File: config.mk
export PLATFORM = ihp-sg13g2
export DESIGN_NAME = serial_operand_feeder
export DESIGN_NICKNAME = d
export VERILOG_FILES = /design/src/rtl/serial_pkg.sv /design/src/rtl/piso_shift_reg.sv /design/src/rtl/serial_operand_feeder.sv
export SDC_FILE = /design/constraint.sdc
export NUM_CORES = 1
export LEC_CHECK = 0
export BUFFER_PORTS_ARGS = -buffer_cell sg13g2_buf_2
export CORE_ASPECT_RATIO = 1.25
export CORE_MARGIN = 24
export CORE_UTILIZATION = 57
export CTS_CLUSTER_SIZE = 8
export DETAILED_ROUTE_END_ITERATION = 12
export HOLD_SLACK_MARGIN = 0.1
export PLACE_DENSITY = 0.77
export SYNTH_ARGS = -nofsm -noshare
export SYNTH_HDL_FRONTEND = slang
export SYNTH_SLANG_ARGS = --single-unit
File: constraint.sdc
create_clock -name clk -period 1.33 [get_ports clk]
set_input_delay 0 -clock clk [delete_from_list [all_inputs] [get_ports clk]]
set_output_delay 0 -clock clk [all_outputs]
set_load 0.005 [all_outputs]
File: src/rtl/serial_pkg.sv
// Shared types and sizing helpers for the bit-serial datapath.
package serial_pkg;

    typedef enum logic {
        IDLE  = 1'b0,
        SHIFT = 1'b1
    } feeder_state_t;

    // Width of a bit counter that indexes 0..width-1. It is at least 1 so the
    // counter is never zero-width.
    function automatic int cnt_width(input int width);
        return (width < 2) ? 1 : $clog2(width);
    endfunction

endpackage

File: src/rtl/piso_shift_reg.sv
// Parallel-in serial-out shift register, LSB first. Load has priority over shift.
module piso_shift_reg #(
    parameter int WIDTH = 8
) (
    input  logic             clk,
    input  logic             rst,
    input  logic             load,
    input  logic             shift,
    input  logic [WIDTH-1:0] d,
    output logic             q0
);

    logic [WIDTH-1:0] sh_d, sh_q;

    // Next value: a parallel load replaces the word; a shift moves it one bit toward bit 0.
    always_comb begin
        sh_d = sh_q;
        if (load)
            sh_d = d;
        else if (shift)
            sh_d = {1'b0, sh_q[WIDTH-1:1]};
    end

    // Shifter register with asynchronous clear.
    always_ff @(posedge clk or posedge rst) begin
        if (rst)
            sh_q <= '0;
        else
            sh_q <= sh_d;
    end

    assign q0 = sh_q[0];

endmodule

File: src/rtl/serial_operand_feeder.sv
// Parallel-to-serial operand feeder. Streams A/B pairs LSB-first with framing
// strobes. A one-word pending buffer keeps back-to-back words gapless.
module serial_operand_feeder
    import serial_pkg::*;
#(
    parameter int WIDTH = 8
) (
    input  logic             clk,
    input  logic             rst,
    input  logic [WIDTH-1:0] a_in,
    input  logic [WIDTH-1:0] b_in,
    input  logic             in_valid,
    output logic             in_ready,
    output logic             out_a,
    output logic             out_b,
    output logic             out_valid,
    output logic             out_first,
    output logic             out_last
);

    localparam int             CW       = cnt_width(WIDTH);
    localparam logic [CW-1:0]  CNT_LAST = CW'(WIDTH - 1);

    feeder_state_t    state_d, state_q;
    logic [CW-1:0]    cnt_d, cnt_q;
    logic [WIDTH-1:0] pd_a_d, pd_a_q, pd_b_d, pd_b_q;
    logic             pd_full_d, pd_full_q;

    logic             accept;
    logic             at_last;
    logic             sh_load, sh_load_pd, sh_shift;
    logic [WIDTH-1:0] ld_a, ld_b;
    logic             q0_a, q0_b;

    assign in_ready = !pd_full_q;
    assign accept   = in_valid && !pd_full_q;
    assign at_last  = (state_q == SHIFT) && (cnt_q == CNT_LAST);

    // Next state: pick where an accepted pair goes and when the shifter reloads.
    always_comb begin
        state_d    = state_q;
        cnt_d      = cnt_q;
        pd_a_d     = pd_a_q;
        pd_b_d     = pd_b_q;
        pd_full_d  = pd_full_q;
        sh_load    = 1'b0;
        sh_load_pd = 1'b0;
        sh_shift   = 1'b0;
        case (state_q)
            IDLE: begin
                if (accept) begin
                    sh_load = 1'b1;
                    cnt_d   = '0;
                    state_d = SHIFT;
                end
            end
            SHIFT: begin
                if (at_last) begin
                    if (pd_full_q) begin
                        // The pending word follows with no gap; in_ready is low so nothing new arrives.
                        sh_load    = 1'b1;
                        sh_load_pd = 1'b1;
                        pd_full_d  = 1'b0;
                        cnt_d      = '0;
                    end else if (accept) begin
                        // Seamless restart straight from the inputs.
                        sh_load = 1'b1;
                        cnt_d   = '0;
                    end else begin
                        state_d = IDLE;
                    end
                end else begin
                    sh_shift = 1'b1;
                    cnt_d    = cnt_q + 1'b1;
                    if (accept) begin
                        pd_a_d    = a_in;
                        pd_b_d    = b_in;
                        pd_full_d = 1'b1;
                    end
                end
            end
            default: state_d = IDLE;
        endcase
    end

    // Control and pending-buffer registers.
    always_ff @(posedge clk or posedge rst) begin
        if (rst) begin
            state_q   <= IDLE;
            cnt_q     <= '0;
            pd_a_q    <= '0;
            pd_b_q    <= '0;
            pd_full_q <= 1'b0;
        end else begin
            state_q   <= state_d;
            cnt_q     <= cnt_d;
            pd_a_q    <= pd_a_d;
            pd_b_q    <= pd_b_d;
            pd_full_q <= pd_full_d;
        end
    end

    assign ld_a = sh_load_pd ? pd_a_q : a_in;
    assign ld_b = sh_load_pd ? pd_b_q : b_in;

    piso_shift_reg #(.WIDTH(WIDTH)) u_sh_a (
        .clk   (clk),
        .rst   (rst),
        .load  (sh_load),
        .shift (sh_shift),
        .d     (ld_a),
        .q0    (q0_a)
    );

    piso_shift_reg #(.WIDTH(WIDTH)) u_sh_b (
        .clk   (clk),
        .rst   (rst),
        .load  (sh_load),
        .shift (sh_shift),
        .d     (ld_b),
        .q0    (q0_b)
    );

    // All serial outputs come from registered state and are quiet in IDLE.
    assign out_valid = (state_q == SHIFT);
    assign out_a     = out_valid && q0_a;
    assign out_b     = out_valid && q0_b;
    assign out_first = out_valid && (cnt_q == '0);
    assign out_last  = at_last;

endmodule

==> After elaboration in Yosys (flattened, before gate mapping) <==
Index checks and enable logic that the tools add are counted.
Widths: inputs -> output; s select.
{ "op_classes": {"mux": 23, "n_eq_ne": 1, "n_addsub": 1, "bitwise": 2, "n_reduce_logical": 11} }
{ "op_table": {"columns": ["op", "count"], "rows": [
  ["$mux 8", 6],
  ["$mux 1", 11],
  ["$mux 3", 3],
  ["$pmux 3 s2", 1],
  ["$logic_and 1x1->1", 5],
  ["$pmux 1 s2", 2],
  ["$reduce_bool 2->1", 2],
  ["$add 3x1->3 const B", 1],
  ["$eq 3x3->1 const B", 1],
  ["$logic_not 3->1", 1],
  ["$reduce_and 3->1", 1],
  ["$not 1->1", 2],
  ["$reduce_and 2->1", 1],
  ["$logic_not 1->1", 1]
]} }
{ "totals": {"reg_bits": 37, "output_inout_bits": 6} }

==> Logic depth before layout (Yosys ltp) <==
{ "logic_depth": {"depth_word": 7, "depth_mapped": 7, "mapped_depth_nobuf": 4} }

==> By module <==
A second synthesis with hierarchy kept.
{ "hier_totals": {"hier_cells": 144, "area_unflattened_um2": 3474.5} }
{ "by_module_without_submodules": {"columns": ["module", "area_per_inst_um2", "seq_area_each_um2", "cells_per_inst", "instances"], "rows": [
  ["serial_operand_feeder", 2001.2, 1028.8, 88, 1],
  ["piso_shift_reg", 736.6, 391.9, 28, 2]
]} }

==> Least setup slack after synthesis <==
No wires, ideal clock.
{ "synth_path": {"kind": "flip-flop to flip-flop", "startpoint": "register cnt_q[2]", "endpoint": "register pd_a_q[0]", "setup_slack_ns": 0.261, "required_time_ns": 1.208, "path_buffers": 3, "setup_ns": 0.122, "path_stages_with_launch": 8, "synth_period_minus_slack_ns": 1.069, "arrival_ns": 0.947, "path_cell_list": "dfrbpq_1 > nand3_1 > and2_1 > buf_2 > nand2_1 > buf_4 > buf_4 > mux2_1"} }
{ "synth_between": {"elab_chain_cells": 4} }
{ "synth_rtl": {"columns": ["element", "line_no", "text"], "rows": [
  ["start: declaration", "serial_operand_feeder.sv:25", "logic [CW-1:0] cnt_d, cnt_q;"],
  ["start signal: assignment", "serial_operand_feeder.sv:96", "cnt_q <= cnt_d;"],
  ["$eq 3x3->1", "serial_operand_feeder.sv:37", "assign at_last = (state_q == SHIFT) && (cnt_q == CNT_LAST);"],
  ["$logic_and 1x1->1", "serial_operand_feeder.sv:37", null],
  ["$not 1->1 (no line)", null, null],
  ["$reduce_and 3->1 (no line)", null, null],
  ["end signal: assignment", "serial_operand_feeder.sv:97", "pd_a_q <= pd_a_d;"],
  ["end: declaration", "serial_operand_feeder.sv:26", "logic [WIDTH-1:0] pd_a_d, pd_a_q, pd_b_d, pd_b_q;"]
]} }
Every way passes these cells.
A chain may end at the register's enable or synchronous reset.

==> Worst setup path in the final report <==
{ "layout_path": {"startpoint": "register cnt_q[2]", "endpoint": "register u_sh_a.sh_q[1]"} }
{ "layout_between": {"elab_chain_cells": 6} }
{ "layout_rtl": {"columns": ["element", "line_no", "text"], "rows": [
  ["$eq 3x3->1 (*)", "serial_operand_feeder.sv:37", null],
  ["$logic_and 1x1->1 (*)", "serial_operand_feeder.sv:37", null],
  ["$mux 1", "serial_operand_feeder.sv:58", "if (at_last) begin"],
  ["$mux 1", "serial_operand_feeder.sv:49", "case (state_q)"],
  ["$mux 8", "serial_operand_feeder.sv:103", "assign ld_a = sh_load_pd ? pd_a_q : a_in;"],
  ["$mux 8", "piso_shift_reg.sv:18", "if (load)"],
  ["end signal: assignment", "piso_shift_reg.sv:27", "sh_q <= '0;"],
  ["end signal: assignment", "piso_shift_reg.sv:29", "sh_q <= sh_d;"],
  ["end: declaration", "piso_shift_reg.sv:13", "logic [WIDTH-1:0] sh_d, sh_q;"]
]} }
Every way passes the cells marked *; elsewhere a longest branch is shown, timed or not.

==> impl_metrics.py <==
metrics = {
    "timing": {
        "worst_pin_slew_ns": 0.2597,
        "max_freq_ghz": 0.8829,
        "slew_viol_final": 0,
        "fin_skew_ns": 0.004037,
        "period_share": 0.8516,
        "drv_fanout": 0,
        "setup-violations-final": 0,
        "slew_headroom": 0.8964,
        "hold_viol": 0,
        "hold-worst-slack_ns": 0.1365,
        "period_needed_ns": 1.133,
        "rsz0062_at_grt": "no",
        "fin_setup_tns_ns": 0,
    },
    "flow_run": {
        "cap_violations": 0,
    },
    "logic_synthesis": {
        "synth_area_um2": 3467,
        "yosysTopAreaCellShare": 0.5228,
        "ys_types": 21,
        "syn_area_per_cell_um2": 18.06,
        "synthCells": 192,
        "synth_nets": 211,
        "ys.flop_type": "dfrbpq_1",
        "synth_top_area_cell": "dfrbpq_1",
        "ys_warn_count": 1,
        "synth_area_leaders": "dfrbpq_1 (52%), mux2_1 (14%), inv_1 (5.5%), o21ai_1 (5.5%), a22oi_1 (4.7%)",
        "synth_seq_cells": 37,
        "yosysSeqAreaShare": 0.5228,
    },
    "clocking": {
        "h-tree-depth": 3,
        "cts_max_path_buffers": 2,
        "cts_resized": 0,
        "clock_latency_ns": 0.22,
        "clk_pin_slew_ns": 0.04,
        "cts_tree": "done",
        "clock_sinks": 37,
        "cts_root_buffer": "buf_4",
        "numCtsBuffers": 9,
    },
    "routing": {
        "drc": 0,
        "vias": 1493,
        "via_per_inst": 5.972,
        "wl_metal3_um": 2421,
        "totalWireLength_um": 5790,
        "metal2Wirelength_um": 3169,
        "wl_per_cell_um": 23.16,
        "antenna_violating_nets_post_route": 0,
        "drt-initial-drc-count": 87,
        "drt-pass1-iter-count": 4,
        "wl_metal4_um": 199,
    },
    "worst_setup_path": {
        "startpoint_type": "flop",
        "startpoint": "cnt_q[2]$_DFF_PP0_",
        "worstPathArrival_ns": 1.22,
        "critPathMaxStageDelay_ns": 0.26,
        "cp_data_required_time_ns": 1.42,
        "slowest_stage": "dfrbpq_1",
        "cp_cell_sequence": "and4_2, nand2_2, buf_2, mux2_2, o21ai_1",
        "crit_type": "reg2reg",
        "r2r-start": "cnt_q[2]$_DFF_PP0_",
        "endpoint_kind": "flop",
        "cp_max_fo": 8,
    },
    "power": {
        "p_per_area_nw_per_um2": 1056,
        "vdd_ir_drop_max_uv": 6927,
        "p_leak_nw": 136.7,
    },
    "placed_design": {
        "dp_hpwl_um": 4395,
        "dpl.cell_count": 221,
        "port_buffers": 24,
        "gp_congestion": 0.4835,
        "place_area_um2": 3667,
    },
    "floorplan": {
        "rows": 22,
        "tapCellCount": 0,
        "core-area_um2": 5788,
        "fp.dieW_um": 117.8,
        "boundaryPins": 25,
        "start_util": 0.5991,
        "die_area_um2": 15920,
        "fp.dieH_um": 135.2,
    },
    "grt": {
        "first_global_vias": 1542,
        "track_usage": 0.05306,
        "antenna_found_initial": 0,
        "grt_overflow_total": 0,
        "grt_pass1_wl_um": 9453,
        "grt_max_degree": 9,
    },
    "finish": {
        "layout_commonest_cell": "inv_1",
        "drive_gt1_frac": 0.1960,
        "antennaDiodeCount": 0,
        "mostFrequentLayoutCells": "inv_1 (38), dfrbpq_1 (37), buf_2 (32)",
        "post-route-cell-area_um2": 4091,
        "n_fill_cell": 259,
        "area_growth_pct": 18.00,
        "final_util": 0.7069,
        "finalNonFillerCells": 250,
        "fin_nets": 268,
    },
    "run_status": {
        "status": "complete, no violations",
    },
    "min_path": {
        "hold_path.class": "in2async",
    },
}
[layer usage]
metal | track usage | vias up | part of all wire
Metal2 | 0.1440 | 684 | 0.55
Metal4 | 0 | 0 | 0.034
Metal1 | - | 773 | -
Metal3 | 0.07711 | 36 | 0.42
Metal5 | 0 | - | 0
[worst max-delay path, delay by kind of cell, from the launching register on]
| family | cells | cell delay, ns |
|---|---|---|
| mux | 1 | 0.16 |
| buf+inv | 1 | 0.16 |
| simple gates | 2 | 0.33 |
| compound gates | 1 | 0.09 |
| flops | 1 | 0.26 |
[where the power goes]
| group | internal, mW | total (mW) | switching (mW) |
|---|---|---|---|
| Combinational | 0.696 | 1.35 | 0.657 |
| Sequential | 2.25 | 2.46 | 0.213 |
| Clock | 0.254 | 0.504 | 0.250 |
[cells in the mapped netlist (2+ instances only)]
cell and n:
nand2_1 7, buf_8 3, inv_1 35, buf_4 2, buf_1 5, dfrbpq_1 37, a22oi_1 15, o21ai_1 21
nand2b_1 3, mux2_1 26, mux2_2 6, and2_1 17, nand3_1 5, buf_2 3
[sequential cells by signal (all words and copies together) (netlist names)]
signal / flops
u_sh_b.sh_q: 8
pd_b_q: 8
out_valid: 1
pd_full_q: 1
pd_a_q: 8
u_sh_a.sh_q: 8
cnt_q: 3
[kinds of logic (layout without fill, tap and decap cells)]
group / count (synthesis) / after routing / share of synthesized area
AOI/OAI and AO/OA: 37 / 37 / 0.1045
and+or+nand+nor: 37 / 37 / 0.09578
xor gates and xnor gates: 1 / 1 / 0.004187
muxes: 32 / 32 / 0.1706
buffers and inverters: 48 / 106 / 0.1021
DFF: 37 / 37 / 0.5228
[final cells by class]
class / count / area (um^2) / area share
Clock buffer: 9 / 130.6 / 0.03193
Timing Repair Buffer: 59 / 640.5 / 0.1565
Clock inverter: 3 / 16.33 / 0.003991
Sequential cell: 37 / 1813 / 0.4430
Inverter: 35 / 190.5 / 0.04656
Multi-Input combinational cell: 107 / 1301 / 0.3180
[worst paths after layout]
kind                                              end  slack (ns)  depth (start not counted)
setup / recovery           u_sh_a.sh_q[1]$_DFFE_PP0P_        0.20                          5
hold / removal             u_sh_a.sh_q[6]$_DFFE_PP0P_        0.14                          2
setup reg to reg           u_sh_a.sh_q[1]$_DFFE_PP0P_        0.20                          5
hold reg to reg            u_sh_a.sh_q[7]$_DFFE_PP0P_        0.30                          2
max in group asynchronous          cnt_q[2]$_DFF_PP0_        0.83                          4
min in group clk           u_sh_a.sh_q[7]$_DFFE_PP0P_        0.30                          2
[repair_timing]
| action | in CTS | in global routing |
|---|---|---|
| hold endpoints to repair | 33 | 0 |
| setup buffers | 0 | 0 |
| hold buffers | 17 | 0 |
[metrics by stage]
stage / setup WS [ns] / power [mW]
2_1_floorplan: 0.2609 / 3.515
3_3_place_gp: 0.2356 / 3.715
3_5_place_dp: 0.2167 / 3.801
4_1_cts: 0.1976 / 4.343
5_1_grt: 0.09736 / 4.573
6_report: 0.1974 / 4.321
No activity file was read; power rests on OpenSTA's default activity.
